**src/rtl/rca_seq_ctrl_if.sv**
```systemverilog
// Request/result bundle between a datapath and the nibble-serial add/sub controller.
// The requester drives the operands and start; the controller returns status and result.
interface rca_seq_ctrl_if #(
  parameter int unsigned WIDTH = 16
);
  logic             start;
  logic [WIDTH-1:0] a;
  logic [WIDTH-1:0] b;
  logic             cin;
  logic             sub;
  logic             busy;
  logic             done;
  logic [WIDTH-1:0] sum;
  logic             cout;
  logic             ovf;

  modport master (
    output start, a, b, cin, sub,
    input  busy, done, sum, cout, ovf
  );

  modport slave (
    input  start, a, b, cin, sub,
    output busy, done, sum, cout, ovf
  );
endinterface

```
**src/rtl/rca_seq_ctrl.sv**
```systemverilog
// WIDTH-bit add/subtract sequenced over one shared 4-bit ripple-carry adder,
// one nibble per cycle, LSB first, with the carry registered between cycles.
module rca_seq_ctrl #(
  parameter int unsigned WIDTH = 16
) (
  input  logic                clk,
  input  logic                rst,
  rca_seq_ctrl_if.slave       bus
);
  localparam int unsigned NIBBLES = WIDTH / 4;
  localparam int unsigned IdxW    = (NIBBLES > 1) ? $clog2(NIBBLES) : 1;
  localparam logic [IdxW-1:0] LastIdx = IdxW'(NIBBLES - 1);

  typedef enum logic [1:0] {StIdle, StAdd, StDone} state_e;

  state_e           state_q;
  logic [WIDTH-1:0] a_q;
  logic [WIDTH-1:0] b_q;
  logic             carry_q;
  logic [IdxW-1:0]  idx_q;
  logic [WIDTH-1:0] acc_q;
  logic [WIDTH-1:0] sum_q;
  logic             cout_q;
  logic             ovf_q;
  logic             busy_q;
  logic             done_q;

  logic [3:0]       nib_a;
  logic [3:0]       nib_b;
  logic [3:0]       nib_sum;
  logic             nib_cout;
  logic [WIDTH-1:0] acc_d;

  // The shared 4-bit ripple-carry adder plus merge of its nibble into the partial result.
  always_comb begin
    logic c;
    nib_a   = a_q[4*idx_q +: 4];
    nib_b   = b_q[4*idx_q +: 4];
    nib_sum = '0;
    c       = carry_q;
    for (int k = 0; k < 4; k++) begin
      nib_sum[k] = nib_a[k] ^ nib_b[k] ^ c;
      c          = (nib_a[k] & nib_b[k]) | (c & (nib_a[k] ^ nib_b[k]));
    end
    nib_cout = c;
    acc_d    = acc_q;
    acc_d[4*idx_q +: 4] = nib_sum;
  end

  always_ff @(posedge clk) begin
    if (rst) begin
      state_q <= StIdle;
      a_q     <= '0;
      b_q     <= '0;
      carry_q <= 1'b0;
      idx_q   <= '0;
      acc_q   <= '0;
      sum_q   <= '0;
      cout_q  <= 1'b0;
      ovf_q   <= 1'b0;
      busy_q  <= 1'b0;
      done_q  <= 1'b0;
    end else begin
      done_q <= 1'b0;
      unique case (state_q)
        StIdle, StDone: begin
          if (bus.start) begin
            a_q     <= bus.a;
            b_q     <= bus.sub ? ~bus.b : bus.b;
            // Subtract is A + ~B + 1, so the incoming carry is forced high.
            carry_q <= bus.sub | bus.cin;
            idx_q   <= '0;
            busy_q  <= 1'b1;
            state_q <= StAdd;
          end else begin
            state_q <= StIdle;
          end
        end
        StAdd: begin
          acc_q   <= acc_d;
          carry_q <= nib_cout;
          if (idx_q == LastIdx) begin
            sum_q   <= acc_d;
            cout_q  <= nib_cout;
            ovf_q   <= (a_q[WIDTH-1] == b_q[WIDTH-1]) && (acc_d[WIDTH-1] != a_q[WIDTH-1]);
            busy_q  <= 1'b0;
            done_q  <= 1'b1;
            state_q <= StDone;
          end else begin
            idx_q <= idx_q + 1'b1;
          end
        end
        default: state_q <= StIdle;
      endcase
    end
  end

  assign bus.busy = busy_q;
  assign bus.done = done_q;
  assign bus.sum  = sum_q;
  assign bus.cout = cout_q;
  assign bus.ovf  = ovf_q;

endmodule

```
**src/flat_wrapper.sv**
```systemverilog
// flat-port wrapper written by rule: the top's interface ports become plain ports
module rca_seq_ctrl_flat 
#(
  parameter int unsigned WIDTH = 16
)
  (clk, rst, bus_start, bus_a, bus_b, bus_cin, bus_sub, bus_busy, bus_done, bus_sum, bus_cout, bus_ovf);
  rca_seq_ctrl_if #(.WIDTH(WIDTH)) bus_i ();
  input  logic clk;
  input  logic rst;
  input wire logic [$bits(bus_i.start)-1:0] bus_start;
  input wire logic [$bits(bus_i.a)-1:0] bus_a;
  input wire logic [$bits(bus_i.b)-1:0] bus_b;
  input wire logic [$bits(bus_i.cin)-1:0] bus_cin;
  input wire logic [$bits(bus_i.sub)-1:0] bus_sub;
  output wire logic [$bits(bus_i.busy)-1:0] bus_busy;
  output wire logic [$bits(bus_i.done)-1:0] bus_done;
  output wire logic [$bits(bus_i.sum)-1:0] bus_sum;
  output wire logic [$bits(bus_i.cout)-1:0] bus_cout;
  output wire logic [$bits(bus_i.ovf)-1:0] bus_ovf;
  assign bus_i.start = bus_start;
  assign bus_i.a = bus_a;
  assign bus_i.b = bus_b;
  assign bus_i.cin = bus_cin;
  assign bus_i.sub = bus_sub;
  assign bus_busy = bus_i.busy;
  assign bus_done = bus_i.done;
  assign bus_sum = bus_i.sum;
  assign bus_cout = bus_i.cout;
  assign bus_ovf = bus_i.ovf;
  rca_seq_ctrl #(.WIDTH(WIDTH)) u_core (.clk(clk), .rst(rst), .bus(bus_i));
endmodule
```
**config.mk**
```make
export PLATFORM = ihp-sg13g2
export DESIGN_NAME = rca_seq_ctrl_flat
export DESIGN_NICKNAME = d
export VERILOG_FILES = /design/src/rtl/rca_seq_ctrl_if.sv /design/src/rtl/rca_seq_ctrl.sv /design/src/flat_wrapper.sv
export SDC_FILE = /design/constraint.sdc
export NUM_CORES = 1
export LEC_CHECK = 0
export BUFFER_PORTS_ARGS = -buffer_cell sg13g2_buf_2
export CAP_MARGIN = 25
export CORE_MARGIN = 20
export CORE_UTILIZATION = 30
export CTS_BUF_LIST = sg13g2_buf_2 sg13g2_buf_4 sg13g2_buf_8
export DETAILED_ROUTE_END_ITERATION = 10
export PLACE_DENSITY_LB_ADDON = 0.08
export SYNTH_ARGS = -nofsm -noshare
export SYNTH_HDL_FRONTEND = slang
export SYNTH_SLANG_ARGS = --single-unit
```
**constraint.sdc**
```tcl
create_clock -name clk -period 1.2 [get_ports clk]
set_input_delay 0.18 -clock clk [delete_from_list [all_inputs] [get_ports clk]]
set_output_delay 0.18 -clock clk [all_outputs]
set_load 0.02 [all_outputs]
```
==> run_results.csv, run 1 <==
group,metric,value,unit
global_routing,grt_max_degree,17,
global_routing,grt_overflow,0,
drt,drtPass1Iterations,4,
placement,portBuffers,56,
global_routing,grt.total_usage,5.26,%
floorplan,row_count,37,
yosys,netlist_instances,363,
yosys,ys_seq_area_share,54.7,%
sta,rsz0062_at_grt,"yes",
power_and_ir_drop,total_power,0.00555,W
critical_path,cp.arrival,1.44,ns
finish,final_cells,562,
drt,wl_per_cell,22.2,um
sta,report.final.setup_viol,15,
critical_path,crit_chain,"buf_2 > buf_8 > mux4_1 > a21oi_1 > a21o_1 > buf_1 > mux2_1 > o21ai_1",
yosys,ys_types,23,
cts,clk_path_buf_depth,2,
power_and_ir_drop,powerDensity,679,nW/um^2
sta,maxSlewViolCount,0,
finish,nFillCells,1301,
yosys,yosysWarningCount,1,
yosys,yosys_register_bits,69,
placement,hpwl,9770,um
critical_path,path_class,"reg2reg",
placement,routabilityCongestion,0.493,
global_routing,first_global_vias,3041,
drt,vias,2806,
floorplan,start_util,30.9,%
cts,clkSinkCount,69,
critical_path,crit_buf_inv,3,
drt,dr.first_iter.drc_count,67,
yosys,synth_flop_cell,"dfrbpq_1",
cts,cts_tree,"done",
cts,cts-hold-fix-buffers,0,
critical_path,cpPeakStageDelay,0.25,ns
finish,fin_nets,590,
sta,fin_ws,-0.146,ns
cts,cts_buffers,17,
critical_path,required,1.30,ns
floorplan,dieArea,33700,sq um
sta,period_needed,1.35,ns
cts,cts-root-buf,"buf_8",
floorplan,fp.dieW,183,um
finish,utilization,40.9,%
floorplan,io_pins,57,
finish,layout-drive-gt1-share,21.2,%
status,violations,"fanout limit, setup timing",
finish,area_delta_synth_final,32.4,%
cts,cts.htree.levels,4,
floorplan,coreArea,20000,sq um
sta,tightest_slew,0.288,ns
drt,antenna_left,0,
floorplan,nWellTaps,0,
run,max_cap_viol_count,0,
drt,vias_per_cell,4.99,
status,outcome,"finished with violations",
power_and_ir_drop,p_leak,769,nW
yosys,syn_avg_cell_area,17.0,sq um
sta,fmax,743,MHz
sta,hold_viol_final,0,
power_and_ir_drop,ir_drop,12.0,mV
cts,clock_latency,0.22,ns
drt,finalWirelength,12500,um
drt,drc,0,
yosys,netlist_area,6180,sq um
finish,diodes,0,
critical_path,start_kind,"flip-flop",
hold_path,hp-class,"in2reg",
critical_path,critPathTopFamily,"multiplexers",
cts,path_clk_slew,0.03,ns
critical_path,end_kind,"flip-flop",
floorplan,die_h,183,um
sta,fin_skew,0.00346,ns
global_routing,grt_antenna_before_repair,0,
global_routing,grt_first_pass_wirelength,19700,um
sta,post-route-period-util,112,%
critical_path,crit_path_max_fanout,5,
sta,slew_headroom,88.5,%
critical_path,worst_path_max_delay_cell,"dfrbpq_2",
placement,dp_cells,520,
sta,drv_fanout,1,
repair_timing:
item                       CTS  global route
pin swaps                   19             6
setup buffers                7             7
gates resized for setup     20            14
setup endpoints to repair   31            25
stage by stage:
| stage | setup slack [ns] | cell area (sq um) | hold slack [ns] | setup TNS [ns] |
|---|---|---|---|---|
| floorplan | -0.0181 | 6670 | 0.271 | -0.0524 |
| finish | -0.146 | 8180 | 0.122 | -1.52 |
| global placement | -0.114 | 7460 | 0.286 | -1.37 |
| global route | -0.226 | 8180 | 0.111 | -3.61 |
| detailed placement | -0.151 | 7460 | 0.283 | -1.81 |
| CTS | -0.143 | 8060 | 0.106 | -1.54 |
cells in the final DEF, fill, tap and decap left out, types with 5 or more instances in the layout:
cell	netlist	final
nand2_1	80	71
buf_2	2	69
tiehi	1	69
dfrbpq_1	69	68
buf_1	21	48
nor2_1	46	44
a21oi_1	48	38
buf_8	0	22
nor3_1	19	19
inv_1	7	18
xor2_1	17	17
o21ai_1	13	13
a21oi_2	0	10
nand2_2	0	9
mux4_1	8	8
xnor2_1	6	6
nand3_1	5	5
buf_4	0	5
cells by family after synthesis:
kind of cell | count (synthesis) | synth area share [%]
flip-flops | 69 | 54.7
XOR/XNOR | 23 | 5.41
buffers and inverters | 31 | 4.11
multiplexers | 9 | 5.23
AND/OR/NAND/NOR | 165 | 20.6
AO/OA/AOI/OAI | 65 | 9.81
other | 1 | 0.118
final cells by class:
cell class                 instances  area, sq um  share of cell area (%)
timing repair buffer             127         1160                    14.2
clock buffer                      17          401                    4.90
tie                               69          501                    6.12
sequential                        69         3380                    41.4
multi-input combinational        262         2630                    32.2
clock inverter                    11         59.9                   0.732
inverter                           7         38.1                   0.466
flip-flops by register name (all words and copies together) (netlist names):
| signal | cells |
|---|---|
| u_core.carry_q | 1 |
| u_core.bus.sum | 16 |
| u_core.state_q | 2 |
| u_core.bus.cout | 1 |
| u_core.idx_q | 2 |
| u_core.a_q | 16 |
| u_core.bus.done | 1 |
| u_core.b_q | 16 |
| u_core.bus.busy | 1 |
| u_core.bus.ovf | 1 |
| u_core.acc_q | 12 |
cell usage after synthesis (2+ instances only):
cell type	number	area share (%)
nand2_1	80	9.4
dfrbpq_1	69	55
a21oi_1	48	7.1
nor2_1	46	5.4
buf_1	21	2.5
nor3_1	19	2.8
xor2_1	17	4.0
o21ai_1	13	1.9
mux4_1	8	4.9
inv_1	7	0.62
xnor2_1	6	1.4
nand3_1	5	0.73
nand2b_1	4	0.59
nor2b_1	4	0.59
a21o_1	3	0.62
and2_1	3	0.44
or2_1	3	0.44
buf_2	2	0.29
report_power, final:
part	internal, W	total, W	switching [W]
Sequential	0.00324	0.00329	0.0000457
Clock	0.00106	0.00173	0.000669
Combinational	0.000253	0.000537	0.000284
final timing paths:
| kind | slack, ns | cells after the start | startpoint | endpoint |
|---|---|---|---|---|
| max reg2reg | -0.15 | 8 | u_core.idx_q[0]$_SDFFE_PP0P_ | u_core.bus.ovf$_SDFFE_PP0P_ |
| max | -0.15 | 8 | u_core.idx_q[0]$_SDFFE_PP0P_ | u_core.bus.ovf$_SDFFE_PP0P_ |
| min | 0.12 | 3 | bus_a[9] | u_core.a_q[9]$_SDFFE_PP0P_ |
| min reg2reg | 0.29 | 2 | u_core.acc_q[0]$_SDFFE_PP0P_ | u_core.bus.sum[0]$_SDFFE_PP0P_ |
metal layers:
layer	track usage, %	vias to the layer above	wire (um)	part of all wire (%)
Metal5	0	-	0	0
Metal1	-	1589	-	-
Metal4	0	0	133	1.1
Metal3	8.66	10	5580	45
Metal2	12.8	1207	6790	54
tightest hold or removal path: stages:
cell	delay, ns
buf_2	0.06
nand2_1	0.03
a21oi_1	0.05
(Power assumes the default switching activity.)
==> inputs of run 2 (changes only) <==
Clock period 1.2 ns to 1.39 ns, I/O delays scaled along.
==> run 2 against run 1 <==
The flow finishes with violations (fanout limit). Final cell count decreased by 4.3%. Core utilization decreased by 1.8 points. Die area did not move. Fmax is 0.37% higher. Critical endpoint is now u_core.acc_q[11]$_SDFFE_PP0P_. Sequential power shrank 14%. Count of clock-buffer cells in the layout stayed put. First-iteration DRC count increased by 76%. Sequential cell count is the same. Worst setup slack better by 0.19 ns.
==> run_results.csv, run 2 (synthesis results as in run 1) <==
group,metric,value,unit
status,outcome,"finished with violations",
status,violations,"fanout limit",
finish,layout-drive-gt1-share,16.2,%
finish,diodes,0,
sta,fin_skew,0.00901,ns
critical_path,crit_chain,"buf_8 > mux4_1 > a21o_1 > nand3_1 > a21o_1 > xnor2_1 > a21oi_1",
critical_path,worst_path_max_delay_cell,"mux4_1",
drt,antenna_left,0,
placement,hpwl,9760,um
finish,mostFrequentLayoutCells,"79 x nand2_1, 69 x tiehi, 68 x dfrbpq_1, 63 x buf_2, 48 x a21oi_1",
global_routing,grt.total_usage,5.19,%
sta,hold_viol_final,0,
critical_path,start_kind,"flip-flop",
floorplan,dieArea,33700,sq um
sta,fmax,745,MHz
power_and_ir_drop,p_leak,782,nW
floorplan,nWellTaps,0,
drt,drtPass1Iterations,4,
cts,cts_tree,"done",
floorplan,fp.dieW,183,um
critical_path,reg2reg_depth,7,
floorplan,die_h,183,um
placement,routabilityCongestion,0.506,
power_and_ir_drop,powerDensity,607,nW/um^2
hold_path,hp-class,"in2reg",
global_routing,grt_first_pass_wirelength,19400,um
drt,vias_per_cell,5.09,
drt,top_layer,"Metal4",
sta,drv_fanout,1,
drt,wl_per_cell,23.0,um
sta,post-route-period-util,96.5,%
sta,slew_headroom,90.4,%
drt,wl_metal4,96,um
floorplan,coreArea,20000,sq um
drt,vias,2736,
cts,cts_buffers,17,
sta,report.final.setup_viol,0,
finish,area_delta_synth_final,26.6,%
critical_path,required,1.48,ns
sta,tightest_slew,0.241,ns
critical_path,end_kind,"flip-flop",
finish,fin_nets,566,
placement,dpl_cell_area,7310,sq um
finish,layout_commonest_cell,"nand2_1",
drt,dr_wl_metal3,5480,um
critical_path,cpPeakStageDelay,0.22,ns
global_routing,first_global_vias,2956,
critical_path,cp.arrival,1.43,ns
critical_path,crit_path_max_fanout,6,
floorplan,io_pins,57,
sta,rsz0062_at_grt,"yes",
cts,clock_latency,0.23,ns
hold_path,min_path_cells,3,
sta,maxSlewViolCount,0,
drt,wl_metal2,6780,um
floorplan,row_count,37,
sta,period_needed,1.34,ns
critical_path,path_class,"reg2reg",
cts,cts-root-buf,"buf_8",
critical_path,cpMostUsedCell,"a21o_1",
drt,finalWirelength,12400,um
run,max_cap_viol_count,0,
power_and_ir_drop,total_power,0.00475,W
cts,path_clk_slew,0.03,ns
floorplan,start_util,30.9,%
power_and_ir_drop,ir_drop,8.10,mV
drt,dr.first_iter.drc_count,118,
cts,cts.htree.levels,4,
placement,portBuffers,56,
cts,clkSinkCount,69,
finish,finalInstanceArea,7820,sq um
drt,drc,0,
cts,clk_path_buf_depth,2,
global_routing,grt_max_degree,17,
cts,cts-hold-fix-buffers,0,
global_routing,grt_antenna_before_repair,0,
global_routing,grt_overflow,0,
## run 2: path summary, 6_finish.rpt
path,start,end,slack (ns)
hold reg to reg,u_core.bus.sum[14]$_SDFFE_PP0P_,u_core.bus.sum[14]$_SDFFE_PP0P_,0.29
setup reg to reg,u_core.idx_q[0]$_SDFFE_PP0P_,u_core.acc_q[11]$_SDFFE_PP0P_,0.05
hold / removal,bus_a[3],u_core.a_q[3]$_SDFFE_PP0P_,0.15
setup / recovery,u_core.idx_q[0]$_SDFFE_PP0P_,u_core.acc_q[11]$_SDFFE_PP0P_,0.05
## run 2: metrics by stage
step / std cells / utilization (%) / setup TNS (ns) / setup slack [ns] / hold slack [ns]
2_1_floorplan: 431 / - / 0 / 0.157 / 0.271
3_3_place_gp: 505 / 36.6 / 0 / 0.0449 / 0.288
3_5_place_dp: 505 / 36.6 / 0 / 0.0361 / 0.289
4_1_cts: 533 / 38.9 / 0 / 0.0263 / 0.137
5_1_grt: 538 / 39.1 / -0.367 / -0.101 / 0.136
6_report: 538 / 39.1 / 0 / 0.0485 / 0.152
## run 2: where the power goes
group | internal (W) | total (W) | switching (W)
Combinational | 0.000191 | 0.000418 | 0.000227
Sequential | 0.00280 | 0.00284 | 0.0000391
Clock | 0.000912 | 0.00149 | 0.000577
Total | 0.00390 | 0.00475 | 0.000843
## run 2: critical path: cells and delay by family (launching register included)
| kind | cells | cell delay (ns) |
|---|---|---|
| AOI/OAI and AO/OA | 3 | 0.41 |
| xor gates and xnor gates | 1 | 0.17 |
| buffers and inverters | 1 | 0.08 |
| DFF | 1 | 0.19 |
| muxes | 1 | 0.22 |
| and+or+nand+nor | 1 | 0.13 |
## run 2: final cells by class
type / count / area, sq um
clock buffer: 17 / 401
clock inverter: 11 / 59.9
fill: 1324 / 12200
inverter: 7 / 38.1
multi-input combinational: 262 / 2540
sequential: 69 / 3380
tie: 69 / 501
timing repair buffer: 103 / 900
## run 2: routing by layer
metal	GRT usage, %	up-vias
Metal1	-	1539
Metal5	0	-
Metal4	0	0
Metal3	8.38	13
Metal2	12.9	1184
## run 2: repair_timing
action	CTS	global route
endpoints found under the setup margin	0	10
setup buffers	0	6
gates resized for setup	0	6
==> inputs of run 3 (changes only) <==
Settings changed: ABC_AREA set to 1.
==> run 3 against run 2 <==
The run ends with fanout limit, setup timing unresolved. Fmax down 14%. Sequential cell count grew 1. Final cell count is 12% higher. Critical path depth grew 6. Core utilization rose by 2.3 points. Register-to-register slack got worse by 0.21 ns. Non-clock buffer count grew 40. Synthesized cell count grew 6.1%. Total power increased by 5.6%. Hold slack improved by 0.018 ns. Largest power group unchanged.
==> run_results.csv, run 3 <==
group,metric,value,unit
floorplan,start_util,31.0,%
cts,path_clk_slew,0.03,ns
placement,hpwl,10100,um
cts,cts-hold-fix-buffers,0,
critical_path,required,1.49,ns
finish,diodes,0,
power_and_ir_drop,ir_drop,12.7,mV
hold_path,hp-class,"in2reg",
power_and_ir_drop,p_leak,769,nW
finish,utilization,41.4,%
drt,wl_per_cell,22.0,um
sta,report.final.setup_viol,22,
sta,post-route-period-util,112,%
power_and_ir_drop,powerDensity,602,nW/um^2
power_and_ir_drop,sw_frac_of_total,19.5,%
critical_path,path_class,"reg2reg",
yosys,ys_seq_area_share,55.1,%
critical_path,crit_chain,"buf_1 > nand2_2 > inv_2 > buf_2 > a22oi_1 > and2_1 > xor2_1 > buf_1 > buf_1 > nand2_1 > o21ai_1 > nand2_1 > o21ai_1",
finish,seqCellArea,3430,sq um
cts,clkSinkCount,70,
status,violations,"fanout limit, setup timing",
sta,tightest_slew,0.233,ns
drt,drtPass1Iterations,4,
finish,multi_input_area,2490,sq um
run,max_cap_viol_count,0,
critical_path,start_kind,"flip-flop",
drt,dr.first_iter.drc_count,96,
critical_path,cpPeakStageDelay,0.21,ns
sta,maxSlewViolCount,0,
power_and_ir_drop,total_power,0.00501,W
floorplan,io_pins,57,
cts,clock_latency,0.23,ns
floorplan,nWellTaps,0,
global_routing,grt_first_pass_wirelength,20800,um
cts,cts_buffers,17,
cts,cts_tree,"done",
power_and_ir_drop,p_clk_share,29.8,%
drt,drc,0,
finish,mostFrequentLayoutCells,"72 x o21ai_1, 70 x buf_2, 70 x tiehi, 69 x buf_1, 68 x dfrbpq_1",
yosys,netlist_instances,385,
floorplan,dieArea,33900,sq um
power_and_ir_drop,combPwrFrac,11.9,%
finish,layout_commonest_cell,"o21ai_1",
placement,portBuffers,56,
critical_path,worst_path_max_delay_cell,"dfrbpq_2",
sta,fin_skew,0.00799,ns
finish,fin_nets,629,
floorplan,row_count,37,
floorplan,fp.dieW,184,um
yosys,yosysTopAreaCellShare,55.1,%
finish,area_delta_synth_final,33.6,%
finish,nFillCells,1300,
power_and_ir_drop,switchingPower,0.000976,W
yosys,yosys.area.top_type,"dfrbpq_1",
global_routing,grt_max_degree,17,
placement,routabilityCongestion,0.499,
yosys,synthTopCellsByArea,"dfrbpq_1 55%, o21ai_1 10%, a21oi_1 8.5%, nand2_1 5.1%, xnor2_1 4.4%",
cts,cts-root-buf,"buf_8",
status,outcome,"finished with violations",
sta,rsz0062_at_grt,"yes",
yosys,netlist_area,6230,sq um
floorplan,die_h,184,um
yosys,ys_top_cells_by_count,"72 x o21ai_1, 70 x dfrbpq_1, 58 x a21oi_1",
power_and_ir_drop,p_int,0.00403,W
sta,drv_fanout,1,
drt,finalWirelength,13200,um
sta,period_needed,1.55,ns
sta,fmax,644,MHz
drt,vias_per_cell,4.97,
global_routing,first_global_vias,3380,
yosys,ys_types,26,
drt,vias,2981,
yosys,syn_avg_cell_area,16.2,sq um
critical_path,cpMostUsedCell,"buf_1",
yosys,yosysWarningCount,1,
yosys,synth_flop_cell,"dfrbpq_1",
sta,fin_ws,-0.162,ns
sta,slew_headroom,90.7,%
sta,hold_viol_final,0,
finish,layout-drive-gt1-share,22.0,%
drt,antenna_left,0,
yosys,yosys_register_bits,70,
yosys,yosysMostFrequentCell,"o21ai_1",
global_routing,grt.total_usage,5.49,%
cts,clk_path_buf_depth,2,
critical_path,end_kind,"flip-flop",
global_routing,grt_overflow,0,
critical_path,crit_path_max_fanout,7,
floorplan,coreArea,20100,sq um
critical_path,cp.arrival,1.65,ns
power_and_ir_drop,pwr-share-seq,58.3,%
cts,cts.htree.levels,4,
global_routing,grt_antenna_before_repair,0,
## run 3: changes by cell type in the layout (fill, tap and decap cells not counted), sizes merged, moves of 13 or more
cell,delta
a21oi,+13
xnor2,+13
nand2,-32
inv,+29
nor3,-18
nor2,-32
buf,+40
o21ai,+59
xor2,-14
## run 3: stage by stage
| step | TNS (ns) | setup slack, ns | area (sq um) | hold WS (ns) | cells |
|---|---|---|---|---|---|
| 6_report | -1.87 | -0.162 | 8320 | 0.170 | 600 |
| 5_1_grt | -4.55 | -0.278 | 8320 | 0.144 | 600 |
| 3_3_place_gp | -2.54 | -0.162 | 7530 | 0.277 | 550 |
| 2_1_floorplan | 0 | 0.0459 | 6730 | 0.266 | 454 |
| 3_5_place_dp | -3.44 | -0.203 | 7530 | 0.280 | 550 |
| 4_1_cts | -1.26 | -0.0939 | 8090 | 0.159 | 586 |
## run 3: final timing paths
| path | start | to | slack, ns | cells past startpoint |
|---|---|---|---|---|
| worst max-delay path | u_core.idx_q[0]$_SDFFE_PP0P_ | u_core.bus.cout$_SDFFE_PP0P_ | -0.16 | 13 |
| worst min-delay path | rst | u_core.bus.busy$_SDFFE_PP0P_ | 0.17 | 2 |
| worst max register to register | u_core.idx_q[0]$_SDFFE_PP0P_ | u_core.bus.cout$_SDFFE_PP0P_ | -0.16 | 13 |
| worst min register to register | u_core.bus.sum[6]$_SDFFE_PP0P_ | u_core.bus.sum[6]$_SDFFE_PP0P_ | 0.28 | 2 |
## run 3: power groups by stage
stage	Clock, W	Sequential, W	Combinational, W
final	0.00150	0.00292	0.000596
after global routing	0.00162	0.00293	0.000670
after CTS	0.00154	0.00292	0.000540
after detailed placement	0	0.00294	0.000515
after global placement	0	0.00294	0.000508
after floorplan	0	0.00292	0.000320
## run 3: critical path: cells and delay by family (launching register included)
kind / cells / cell delay, ns
flip-flops: 1 / 0.21
XOR/XNOR: 1 / 0.17
AND/OR/NAND/NOR: 4 / 0.37
AO/OA/AOI/OAI: 3 / 0.25
buffers and inverters: 5 / 0.40
## run 3: cell families after synthesis
family                 after synthesis  share of synthesized area [%]
AO/OA/AOI/OAI                      140                           21.0
XOR/XNOR                            22                           5.13
buffers and inverters               61                           6.91
flip-flops                          70                           55.1
other                                1                          0.117
AND/OR/NAND/NOR                     91                           11.8
## run 3: cell type report
cell class | count | area share, %
clock buffer | 17 | 4.82
clock inverter | 10 | 0.654
inverter | 37 | 2.53
multi-input combinational | 253 | 29.9
sequential | 70 | 41.3
tie | 70 | 6.11
timing repair buffer | 143 | 14.7
## run 3: routing by layer
layer | GRT usage [%] | up-vias | routed length, um
Metal2 | 13.3 | 1283 | 7230
Metal1 | - | 1690 | -
Metal5 | 0 | - | 0
Metal3 | 9.13 | 8 | 5930
Metal4 | 0 | 0 | 18
## run 3: what timing repair did
action                     4_1_cts  5_1_grt
setup endpoints to repair       31       32
cloned                           0        0
gates resized for setup         12       26
setup buffers                    9       15
pin swaps                       10        8
hold endpoints to repair         0        0
